## config.mk

```make
export PLATFORM = asap7
export DESIGN_NAME = draw_sprite
export DESIGN_NICKNAME = d
export VERILOG_FILES = /design/src/rtl/draw_pkg.sv /design/src/rtl/raster_counter.sv /design/src/rtl/draw_sprite.sv
export SDC_FILE = /design/constraint.sdc
export NUM_CORES = 1
export LEC_CHECK = 0
export ABC_AREA = 1
export BUFFER_PORTS_ARGS = -buffer_cell BUFx4_ASAP7_75t_R
export CORE_MARGIN = 1
export CORE_UTILIZATION = 40
export CORNER = BC
export DETAILED_ROUTE_END_ITERATION = 6
export GPL_TIMING_DRIVEN = 0
export PLACE_DENSITY = 0.59
export SETUP_SLACK_MARGIN = 40.0
export SLEW_MARGIN = 25
export SYNTH_ARGS = -nofsm -noshare
export SYNTH_HDL_FRONTEND = slang
export SYNTH_HIERARCHICAL = 1
export SYNTH_MINIMUM_KEEP_SIZE = 0
export SYNTH_SLANG_ARGS = --single-unit
```

## constraint.sdc

```tcl
# times in ps, capacitances in fF
create_clock -name clk -period 432 [get_ports clk]
set_input_delay 64.8 -clock clk [delete_from_list [all_inputs] [get_ports clk]]
set_output_delay 64.8 -clock clk [all_outputs]
set_load 1 [all_outputs]
```

## src/rtl/draw_pkg.sv

```systemverilog
// Shared types and defaults for the VGA drawing path: blitter state encoding,
// visible screen size and the ROM address width used by the adapter and ROM wrappers.
package draw_pkg;

  localparam int ADDR_W_DEF   = 16;
  localparam int SCREEN_W_DEF = 320;
  localparam int SCREEN_H_DEF = 240;

  typedef enum logic [1:0] {
    IDLE   = 2'd0,
    RUN    = 2'd1,
    FINISH = 2'd2
  } state_e;

endpackage

```

## src/rtl/raster_counter.sv

```systemverilog
// Column/row scan counter for a width x height rectangle, with clear, enable
// and a flag marking the final pixel of the scan.
module raster_counter #(
  parameter int X_W = 10,
  parameter int Y_W = 9
) (
  input  logic           clk,
  input  logic           resetn,
  input  logic           clear,
  input  logic           en,
  input  logic [X_W-1:0] width,
  input  logic [Y_W-1:0] height,
  output logic [X_W-1:0] col,
  output logic [Y_W-1:0] row,
  output logic           last
);

  logic [X_W-1:0] col_d, col_q;
  logic [Y_W-1:0] row_d, row_q;
  logic           col_end;

  assign col_end = (col_q == width - X_W'(1));
  assign last    = col_end && (row_q == height - Y_W'(1));
  assign col     = col_q;
  assign row     = row_q;

  // NOTE: every variable gets a default at the top of always_comb so no path can infer a latch.
  always_comb begin
    col_d = col_q;
    row_d = row_q;
    if (clear) begin
      col_d = '0;
      row_d = '0;
    end else if (en) begin
      if (col_end) begin
        col_d = '0;
        row_d = last ? '0 : row_q + Y_W'(1);
      end else begin
        col_d = col_q + X_W'(1);
      end
    end
  end

  // NOTE: state uses non-blocking assignments so all flops update from pre-edge values.
  always_ff @(posedge clk or negedge resetn) begin
    if (!resetn) begin
      col_q <= '0;
      row_q <= '0;
    end else begin
      col_q <= col_d;
      row_q <= row_d;
    end
  end

endmodule

```

## src/rtl/draw_sprite.sv

```systemverilog
// Raster blitter: scans a W x H rectangle at a screen origin, issuing sequential
// ROM addresses, and emits (x, y, plot) one cycle later to line up with ROM data.
module draw_sprite
  import draw_pkg::*;
#(
  parameter int X_W      = 10,
  parameter int Y_W      = 9,
  parameter int ADDR_W   = ADDR_W_DEF,
  parameter int SCREEN_W = SCREEN_W_DEF,
  parameter int SCREEN_H = SCREEN_H_DEF
) (
  input  logic              clk,
  input  logic              resetn,
  input  logic              start,
  input  logic [X_W-1:0]    x0,
  input  logic [Y_W-1:0]    y0,
  input  logic [X_W-1:0]    width,
  input  logic [Y_W-1:0]    height,
  input  logic [ADDR_W-1:0] base_addr,
  input  logic              hold,
  output logic [ADDR_W-1:0] address,
  output logic [X_W-1:0]    x,
  output logic [Y_W-1:0]    y,
  output logic              plot,
  output logic              busy,
  output logic              done
);

  state_e state_d, state_q;

  logic [X_W-1:0]    x0_d, x0_q, w_d, w_q, x_d, x_q;
  logic [Y_W-1:0]    y0_d, y0_q, h_d, h_q, y_d, y_q;
  logic [ADDR_W-1:0] addr_d, addr_q;
  logic              plot_d, plot_q;

  logic              accept, issue, last;
  logic [X_W-1:0]    col;
  logic [Y_W-1:0]    row;
  logic [X_W:0]      x_sum;
  logic [Y_W:0]      y_sum;

  assign accept = (state_q == IDLE) && start;
  assign issue  = (state_q == RUN) && !hold;

  raster_counter #(.X_W(X_W), .Y_W(Y_W)) u_raster (
    .clk    (clk),
    .resetn (resetn),
    .clear  (accept),
    .en     (issue),
    .width  (w_q),
    .height (h_q),
    .col    (col),
    .row    (row),
    .last   (last)
  );

  always_ff @(posedge clk or negedge resetn) begin
    if (!resetn) state_q <= IDLE;
    else         state_q <= state_d;
  end

  always_comb begin
    state_d = state_q;
    unique case (state_q)
      IDLE:    if (start) state_d = (width == '0 || height == '0) ? FINISH : RUN;
      RUN:     if (issue && last) state_d = FINISH;
      FINISH:  state_d = IDLE;
      default: state_d = IDLE;
    endcase
  end

  always_comb begin
    busy = (state_q != IDLE);
    done = (state_q == FINISH);
  end

  // Sums are one bit wider so an origin near the edge cannot wrap back on-screen.
  assign x_sum = {1'b0, x0_q} + {1'b0, col};
  assign y_sum = {1'b0, y0_q} + {1'b0, row};

  always_comb begin
    x0_d   = accept ? x0        : x0_q;
    y0_d   = accept ? y0        : y0_q;
    w_d    = accept ? width     : w_q;
    h_d    = accept ? height    : h_q;
    addr_d = addr_q;
    if (accept)     addr_d = base_addr;
    else if (issue) addr_d = addr_q + ADDR_W'(1);
    plot_d = issue && (x_sum < (X_W+1)'(SCREEN_W)) && (y_sum < (Y_W+1)'(SCREEN_H));
    x_d    = issue ? x_sum[X_W-1:0] : x_q;
    y_d    = issue ? y_sum[Y_W-1:0] : y_q;
  end

  always_ff @(posedge clk or negedge resetn) begin
    if (!resetn) begin
      x0_q   <= '0;
      y0_q   <= '0;
      w_q    <= '0;
      h_q    <= '0;
      addr_q <= '0;
      plot_q <= 1'b0;
      x_q    <= '0;
      y_q    <= '0;
    end else begin
      x0_q   <= x0_d;
      y0_q   <= y0_d;
      w_q    <= w_d;
      h_q    <= h_d;
      addr_q <= addr_d;
      plot_q <= plot_d;
      x_q    <= x_d;
      y_q    <= y_d;
    end
  end

  assign address = addr_q;
  assign plot    = plot_q;
  assign x       = x_q;
  assign y       = y_q;

endmodule

```

==> metrics, run 1 <==
crit-path max cell delay=47 ps; Setup crit start=state_q[0]$_DFFE_PN0P_; post-synthesis cell count=754; synth top area cells=DFFASRHQNx1 36%, NOR2x1 8.4%, XOR2x2 6.4%; share of cells above drive strength 1=28.8%; relative slew slack=28.7%; WL M2=838 um; flop and latch count out of synthesis=95; DIE AREA=316 um2; Initial Utilization=40.5%; drt via density=6.02; hold buffer count at cts=0; Max Fanout on Critical Path=11; most frequent cell after synthesis=INVx1; # setup viols final=0; number of I/O port buffers=95; post-CTS setup buffer count=0; TNS Setup=0 ps; PD cells=19300 mW/mm2; delay-heaviest family, CP=simple AND/OR/NAND/NOR gates; drt first pass iters=4; Nets=1014; cells along the critical path=INVx1, AND2x2, NAND2x1, INVx1, BUFx2, NOR2x1, NOR2x1, AND3x1, NAND2x1, NOR2x1, XOR2x2, AND2x2; vias after detailed routing=6457; Tightest Pin Transition=228 ps; post-synth top area share=36.2%; Tmin final=324 ps; Reg area=36.0 um2; CORE AREA=246 um2; Async SR Flop Fraction=100%; GRT overflow=0; pin count of the biggest net entering global routing=96; Synth Area per Inst=0.132 um2; warnings from Yosys=33; deepest clock path buffer count=2; class of the worst hold path=in2reg; Period Utilization, post-route=75.0%; Mapped Area=99.6 um2; Die H=17.8 um; Fill cells=1358; sequential fraction of the synthesis area=36.2%; Yosys top cell by area=DFFASRHQNx1; internal power=1.30 mW; Worst setup EP type=register; Sequential Power Share=28.2%; Slew Viols, Final=0; M3 routed WL=907 um; Clock Pin Slew Worst Setup and Hold Paths=23 ps; post-DP HPWL=1510 um; CP Buf/Inv Count=3; dpl cells=1058; fmax=3.09 GHz; number of global-route vias before repair=6157; clock sink total=95; critical path class=reg2reg; M4 wire length=94 um; Multi-input gate area=54.3 um2; crit path max-delay cell type=DFFASRHQNx1; first-pass GRT wire length=3020 um; Inserted Diodes=0; P_leak=63.6 nW; final antenna-violating net count=0; Top cell by count, worst path=NOR2x1; total CTS buffers=9; skew final=3.87 ps; Final Hold Viols=0; status=complete, no violations; RSZ-0062 raised after global routing=no; Clock Tree Root=BUFx4; R2R Path Start=state_q[0]$_DFFE_PN0P_; WL/cell=1.76 um; # IOs=96; max_cap viols=0; HP Start=y0[3]; CP Launch Type=register; DRC=0; switching share of power=43.0%; Yosys cell types=46; overall routing resource usage=7.39%; Crit path required time=468 ps; final std cells w/o fill=1073; post_cts resized=0; Routed WL=1890 um; Die Wd=17.8 um; CTS tree=done; share of total power in the clock network=9.0%; Clk Latency, worst-skew pair=50 ps; synthesis-to-finish area growth=18.9%; htree depth=3; Iter 0 DRT Violations=120; dominant synthesized flop cell=DFFASRHQNx1; Switching Power=982 uW; VDD IR-drop max=0.00574 V; FP Rows=58; GP Congestion=0.550; arrival time worst endpoint=360 ps; top cells by count, synth=139 x INVx1, 96 x NOR2x1, 95 x DFFASRHQNx1; combinational group share of total power=62.8%
[stage by stage]
step                instance area, um2  worst slack (ps)  power [mW]  hold WS, ps  utilization [%]
finish                             118               108        2.28         30.5             48.1
global route                       118              94.6        2.38         27.0             48.1
CTS                                118               109        2.30         28.3             48.1
detailed placement                 117              98.8        2.10         39.7             47.4
global placement                   117               100        2.09         39.6             47.4
floorplan                          104               148        1.85         37.9                -
[path summary, 6_finish.rpt]
path	endpoint	slack [ps]	cells after the start
setup / recovery	u_raster/col[9]$_DFFE_PN0P_	108	12
hold / removal	y0_q[3]$_DFFE_PN0P_	30	2
setup reg to reg	u_raster/col[9]$_DFFE_PN0P_	108	12
hold reg to reg	x[3]$_DFFE_PN0P_	40	1
max in group asynchronous	h_q[5]$_DFFE_PN0P_	331	1
min in group asynchronous	address[13]$_DFFE_PN0P_	33	1
[power groups by stage]
stage	sequential [mW]	combinational [mW]	clock [mW]
3_5_place_dp	0.655	1.44	0
3_3_place_gp	0.653	1.44	0
2_1_floorplan	0.639	1.21	0
6_report	0.643	1.43	0.205
4_1_cts	0.645	1.45	0.207
5_1_grt	0.654	1.51	0.216
[layout by cell type, fill, tap and decap left out, types with 3 or more instances in the layout]
cell type | Yosys | final
INVx1 | 139 | 139
BUFx4 | 0 | 104
NOR2x1 | 96 | 96
DFFASRHQNx1 | 95 | 95
TIEHIx1 | 2 | 95
AO21x1 | 65 | 65
NAND2x1 | 60 | 60
OAI21x1 | 50 | 50
XOR2x2 | 40 | 40
AND2x2 | 26 | 26
AOI21x1 | 19 | 19
BUFx2 | 14 | 16
NAND3x1 | 14 | 14
NAND2x2 | 13 | 13
XNOR2x2 | 12 | 12
NOR2x2 | 11 | 11
AND3x1 | 10 | 10
OA21x2 | 10 | 10
INVx2 | 9 | 9
BUFx6f | 7 | 7
AO32x1 | 7 | 7
AO221x1 | 6 | 6
MAJx2 | 4 | 4
OR4x1 | 4 | 4
NOR3x1 | 4 | 4
AND3x4 | 4 | 4
OAI22x1 | 3 | 3
AOI22x1 | 3 | 3
FAx1 | 3 | 3
[per-layer routing]
metal  vias up  share of wire [%]  track usage, %
M1        2640                  -               -
M2        3573                 44            17.8
M3         201                 48            14.7
M4          43                5.0            1.56
M5           0                2.4            2.03
M6           0                  0               0
M7           -                  0               0
[kinds of logic (layout without fill, tap and decap cells)]
kind of cell	after synthesis	in the layout	share of synthesized area, %
simple gates	251	251	25.9
buf+inv	173	283	9.24
compound gates	170	170	18.4
flops	95	95	36.2
xor+xnor	56	56	9.08
fa+ha+maj	7	7	1.14
other cells	2	95	0.0879
[worst register-to-register path, delay by kind of cell, from the launching register on]
family	cells	stage delay, ps
flops	1	47
simple gates	8	159
buf+inv	3	81
xor+xnor	1	25
[area by class of cell]
| cell class | count | share of cell area (%) |
|---|---|---|
| multi-input cells | 484 | 45.8 |
| flip-flops and latches | 95 | 30.4 |
| repair buffers | 95 | 8.19 |
| inverters | 149 | 5.65 |
| tie cells | 95 | 3.51 |
| well taps | 116 | 2.86 |
| plain buffers | 24 | 2.12 |
| clock buffers | 13 | 1.29 |
| clock inverters | 2 | 0.135 |
[registers in the layout, summed over array words and instances (netlist names)]
signal	flops
address	16
u_raster/col	10
w_q	10
x0_q	10
x	10
h_q	9
u_raster/row	9
y0_q	9
y	9
state_q	2
plot	1
Note: power is estimated with default switching activity, not from simulation.
==> run 2, diff against run 1 <==
--- a/config.mk
+++ b/config.mk
@@ -12,7 +12,7 @@
 export CORNER = BC
 export DETAILED_ROUTE_END_ITERATION = 6
 export GPL_TIMING_DRIVEN = 0
-export PLACE_DENSITY = 0.59
+export PLACE_DENSITY = 0.61
 export SETUP_SLACK_MARGIN = 40.0
 export SLEW_MARGIN = 25
 export SYNTH_ARGS = -nofsm -noshare
==> constraint.sdc (replaced) <==
# times in ps, capacitances in fF
create_clock -name clk -period 280 [get_ports clk]
set_input_delay 42 -clock clk [delete_from_list [all_inputs] [get_ports clk]]
set_output_delay 42 -clock clk [all_outputs]
set_load 1 [all_outputs]
==> run 2 against run 1 <==
  * Total power rose by 64%
  * Count of clock-buffer cells in the layout fell by 1
  * Worst hold slack got worse by 23 ps
  * Non-clock buffer count rose by 58
  * Critical path depth rose by 5
  * Clock skew rose by 0.17 ps
  * Largest power group unchanged
==> metrics, run 2 (synthesis results as in run 1) <==
status=complete, no violations; first-pass GRT wire length=3140 um; Clk Latency, worst-skew pair=50 ps; final worst slack=8.21 ps; Crit path required time=316 ps; cells along the critical path=INVx1, BUFx6f, NOR2x2, NAND2x2, BUFx3, OAI21x1, NAND3x1, NAND2x1, NOR2x1, NAND2x2, NOR2x2, AND2x4, INVx2, OA21x2, INVx2, OA21x2, OA211x2; class of the worst hold path=in2reg; CP Buf/Inv Count=5; P_leak=71.5 nW; fmax=3.68 GHz; pin count of the biggest net entering global routing=96; overall routing resource usage=7.68%; RSZ-0062 raised after global routing=yes; PD cells=29800 mW/mm2; most common cell after layout, fill and taps aside=INVx1; number of global-route vias before repair=6425; crit path max-delay cell type=DFFASRHQNx1; CP Launch Type=register; hold buffer count at cts=0; max_cap viols=0; total CTS buffers=9; Max Fanout on Critical Path=8; Final Hold Viols=0; CTS tree=done; final std cells w/o fill=1132; most frequent cells in the layout=123 x INVx1, 104 x BUFx4, 95 x DFFASRHQNx1, 95 x TIEHIx1, 93 x NOR2x1; # IOs=96; Clock Pin Slew Worst Setup and Hold Paths=23 ps; WL/cell=1.71 um; max reg flops=16; CORE AREA=246 um2; htree depth=3; Inserted Diodes=0; skew final=4.03 ps; DIE AREA=316 um2; Routed WL=1930 um; Tightest Pin Transition=189 ps; Die H=17.8 um; VDD IR-drop max=0.00858 V; synthesis-to-finish area growth=25.9%; dpl cells=1058; Period Utilization, post-route=97.1%; Clock Tree Root=BUFx4; final antenna-violating net count=0; Iter 0 DRT Violations=91; GRT overflow=0; share of cells above drive strength 1=35.9%; pre-CTS WS=-7.50 ps; GP Congestion=0.559; Slew Viols, Final=0; critical path class=reg2reg; clock sink total=95; Initial Utilization=40.5%; number of I/O port buffers=95; drt first pass iters=3; drt via density=6.00; Worst setup EP type=register; post-DP HPWL=1490 um; Die Wd=17.8 um; # setup viols final=0; crit-path max cell delay=45 ps; arrival time worst endpoint=308 ps; deepest clock path buffer count=2; Nets=1072; vias after detailed routing=6797; FP Rows=58; Tmin final=272 ps; DRC=0; delay-heaviest family, CP=simple AND/OR/NAND/NOR gates; relative slew slack=40.9%
[run 2: cell count changes in the layout (fill, tap and decap cells not counted), sizes merged]
cell	delta
BUF	+57
INV	+2
[run 2: worst paths after layout]
kind / slack, ps / to / cells past startpoint / startpoint
worst max-delay path: 8 / state_q[1]$_DFFE_PN0P_ / 17 / w_q[1]$_DFFE_PN0P_
worst min-delay path: 7 / y0_q[1]$_DFFE_PN0P_ / 2 / y0[1]
worst max register to register: 8 / state_q[1]$_DFFE_PN0P_ / 17 / w_q[1]$_DFFE_PN0P_
worst min register to register: 40 / y[2]$_DFFE_PN0P_ / 1 / y[2]$_DFFE_PN0P_
max in group asynchronous: 215 / u_raster/col[4]$_DFFE_PN0P_ / 1 / resetn
min in group asynchronous: 21 / address[15]$_DFFE_PN0P_ / 1 / resetn
[run 2: cell type report]
| cell class | count | area, um2 |
|---|---|---|
| Buffer | 24 | 2.70 |
| Clock buffer | 12 | 1.40 |
| Clock inverter | 4 | 0.321 |
| Fill cell | 1386 | 121 |
| Inverter | 149 | 6.93 |
| Multi-Input combinational cell | 484 | 55.5 |
| Sequential cell | 95 | 36.0 |
| Tap cell | 116 | 3.38 |
| Tie cell | 95 | 4.16 |
| Timing Repair Buffer | 153 | 14.9 |
[run 2: worst reg2reg max path: stages (launching register included)]
cell and delay [ps]:
DFFASRHQNx1 45, INVx1 11, BUFx6f 15, NOR2x2 10
NAND2x2 21, BUFx3 22, OAI21x1 8, NAND3x1 12
NAND2x1 9, NOR2x1 11, NAND2x2 10, NOR2x2 10
AND2x4 15, INVx2 4, OA21x2 17, INVx2 6
OA21x2 15, OA211x2 19
[run 2: routing by layer]
metal  up-vias  wire, um  GRT usage [%]
M1        2755         -              -
M2        3744       832           18.5
M6           0         0              0
M4          46       122           1.74
M5           0        48           2.14
M3         252       930           15.3
M7           -         0              0
[run 2: where the power goes]
group | switching [mW] | internal (mW) | total [mW]
combinational | 1.21 | 1.23 | 2.44
sequential | 0.193 | 0.790 | 0.983
clock | 0.182 | 0.130 | 0.312
total | 1.58 | 2.15 | 3.74
[run 2: metrics by stage]
step                      util, %  setup TNS, ps  area, um2  hold WS, ps  power, mW
after CTS                    50.5              0        124         4.73       3.71
after global routing         50.9          -1.12        125         3.23       3.89
after detailed placement     47.8          -10.7        118         39.6       3.25
after floorplan                 -              0        104         25.1       2.88
after global placement       47.8          -9.72        118         39.7       3.24
final                        50.9              0        125         7.42       3.74
[run 2: timing repair]
| action | in CTS | in global routing |
|---|---|---|
| setup endpoints to repair | 25 | 27 |
| gates resized for setup | 25 | 2 |
| setup buffers | 44 | 12 |
| endpoints found under the hold margin | 0 | 0 |
| gates cloned | 2 | 0 |
| pin swaps | 24 | 3 |
==> run 3, diff against run 2 <==
--- a/config.mk
+++ b/config.mk
@@ -13,6 +13,7 @@
 export DETAILED_ROUTE_END_ITERATION = 6
 export GPL_TIMING_DRIVEN = 0
 export PLACE_DENSITY = 0.61
+export RECOVER_POWER = 100
 export SETUP_SLACK_MARGIN = 40.0
 export SLEW_MARGIN = 25
 export SYNTH_ARGS = -nofsm -noshare
==> run 3 against run 2 <==
  * Total power down 0.85%
  * First-iteration DRC count is 1.1% lower
  * Highest routed layer unchanged
  * Register-to-register slack is essentially flat
  * Worst hold slack got worse by 0.054 ps
  * Critical path depth is the same
  * Sequential cell count unchanged
  * Count of clock-buffer cells in the layout did not move
  * The flow now finishes with violations (max-capacitance violations, max-slew violations)
  * Clock power is essentially flat
  * Sequential power shrank 0.4%
  * Largest power group unchanged
  * Largest cell class unchanged
  * Utilization down 0.33 points
  * Maximum frequency increased by 0.13%
  * Critical endpoint unchanged
  * Combinational power about the same
==> metrics, run 3 (synthesis results as in run 1) <==
status=complete, but fails checks; failing checks=max-capacitance violations, max-slew violations; CORE AREA=246 um2; drt via density=6.03; most common cell after layout, fill and taps aside=INVx1; share of total power in the clock network=8.4%; number of global-route vias before repair=6425; internal power=2.14 mW; vias after detailed routing=6827; Worst setup EP type=register; CTS tree=done; Crit path depth=17; max_cap viols=1; FF-to-FF path depth=17; class of the worst hold path=in2reg; final worst slack=8.55 ps; Initial Utilization=40.5%; Clock Pin Slew Worst Setup and Hold Paths=23 ps; Reg2Reg Setup Slack=9 ps; Final Hold Viols=0; M3 routed WL=932 um; drt first pass iters=3; clock sink total=95; Inserted Diodes=0; Die H=17.8 um; skew final=4.11 ps; synthesis-to-finish area growth=25.1%; GRT overflow=0; cells along the critical path=INVx1, BUFx6f, NOR2x2, NAND2x2, BUFx3, OAI21x1, NAND3x1, NAND2x1, NOR2x1, NAND2x2, NOR2x2, AND2x4, INVx2, OA21x2, INVx2, OA21x2, OA211x2; share of cells above drive strength 1=34.7%; M4 wire length=119 um; overall routing resource usage=7.68%; pre-CTS WS=-7.50 ps; CP Capture Point=state_q[1]$_DFFE_PN0P_; Setup crit start=w_q[1]$_DFFE_PN0P_; WL/cell=1.71 um; CP Buf/Inv Count=5; Fill cells=1397; Slew Viols, Final=55; P_leak=70.5 nW; PD cells=29800 mW/mm2; deepest clock path buffer count=2; # IOs=96; Max Fanout on Critical Path=8; top sig layer=M5; # setup viols final=0; Period Utilization, post-route=96.9%; WL M2=835 um; CP Launch Type=register; Fin Hold WS=7.37 ps; Multi-input gate area=55.1 um2; Clock Tree Root=BUFx4; hold buffer count at cts=0; FP Rows=58; VDD IR-drop max=0.00840 V; first-pass GRT wire length=3140 um; Switching Power=1.57 mW; Die Wd=17.8 um; pin count of the biggest net entering global routing=96; arrival time worst endpoint=308 ps; Reg area=36.0 um2; number of I/O port buffers=95; R2R Path Start=w_q[1]$_DFFE_PN0P_; Clk Latency, worst-skew pair=50 ps; crit path max-delay cell type=DFFASRHQNx1; combinational group share of total power=65.2%; Crit path required time=316 ps; htree depth=3; relative slew slack=-2.42%; post-DP HPWL=1490 um; Sequential Power Share=26.4%; final antenna-violating net count=0; RR Endpoint=state_q[1]$_DFFE_PN0P_; Routed WL=1940 um; switching share of power=42.3%; RSZ-0062 raised after global routing=yes; Nets=1072; TNS Setup=0 ps; GP Congestion=0.559; DRC=0; fmax=3.68 GHz; most frequent cells in the layout=128 x INVx1, 104 x BUFx4, 95 x NOR2x1, 95 x DFFASRHQNx1, 95 x TIEHIx1; critical path class=reg2reg; Tmin final=271 ps; total CTS buffers=9; Tightest Pin Transition=328 ps; delay-heaviest family, CP=simple AND/OR/NAND/NOR gates; max reg flops=16; DIE AREA=316 um2; crit-path max cell delay=45 ps; Iter 0 DRT Violations=90
run 3: final cells by class:
class	instances	share of cell area (%)
Tap cell	116	2.72
Clock buffer	12	1.12
Buffer	24	1.94
Timing Repair Buffer	153	11.9
Multi-Input combinational cell	484	44.3
Clock inverter	4	0.258
Tie cell	95	3.34
Inverter	149	5.50
Sequential cell	95	28.9
run 3: worst reg2reg max path: stages, from the launching register on:
cell and delay (ps):
DFFASRHQNx1 45, INVx1 11, BUFx6f 15, NOR2x2 10
NAND2x2 21, BUFx3 22, OAI21x1 8, NAND3x1 12
NAND2x1 9, NOR2x1 11, NAND2x2 10, NOR2x2 10
AND2x4 15, INVx2 4, OA21x2 17, INVx2 6
OA21x2 15, OA211x2 19
run 3: worst min path at each step:
stage          slack, ps                endpoint        startpoint  cells after the start
2_1_floorplan         25  address[0]$_DFFE_PN0P_            resetn                      0
3_3_place_gp          40        y[2]$_DFFE_PN0P_  y[2]$_DFFE_PN0P_                      1
3_5_place_dp          40        y[2]$_DFFE_PN0P_  y[2]$_DFFE_PN0P_                      1
4_1_cts                5     y0_q[1]$_DFFE_PN0P_             y0[1]                      2
5_1_grt                3     y0_q[2]$_DFFE_PN0P_             y0[2]                      2
6_report               7     y0_q[1]$_DFFE_PN0P_             y0[1]                      2
run 3: power by group through the flow:
stage	combinational, mW	clock (mW)	sequential (mW)
after floorplan	1.89	0	0.986
after global placement	2.23	0	1.01
after detailed placement	2.24	0	1.01
after CTS	2.41	0.317	0.989
after global routing	2.53	0.334	0.995
final	2.42	0.312	0.979
run 3: per-stage QoR:
step	utilization, %	instance area (um2)	cells	total power, mW
after global routing	50.6	125	1132	3.86
after floorplan	-	104	847	2.88
after CTS	50.5	124	1120	3.71
final	50.6	125	1132	3.71
after global placement	47.8	118	1058	3.24
after detailed placement	47.8	118	1058	3.25
run 3: timing repair:
item,CTS,global route
pin swaps,24,3
cloned,2,0
resized for setup,25,2
setup endpoints to repair,25,27
setup buffers,44,12
run 3: routing by layer:
layer | up-vias | global-route usage, %
M7 | - | 0
M6 | 0 | 0
M5 | 0 | 2.14
M4 | 47 | 1.74
M3 | 247 | 15.3
M2 | 3777 | 18.5
M1 | 2756 | -
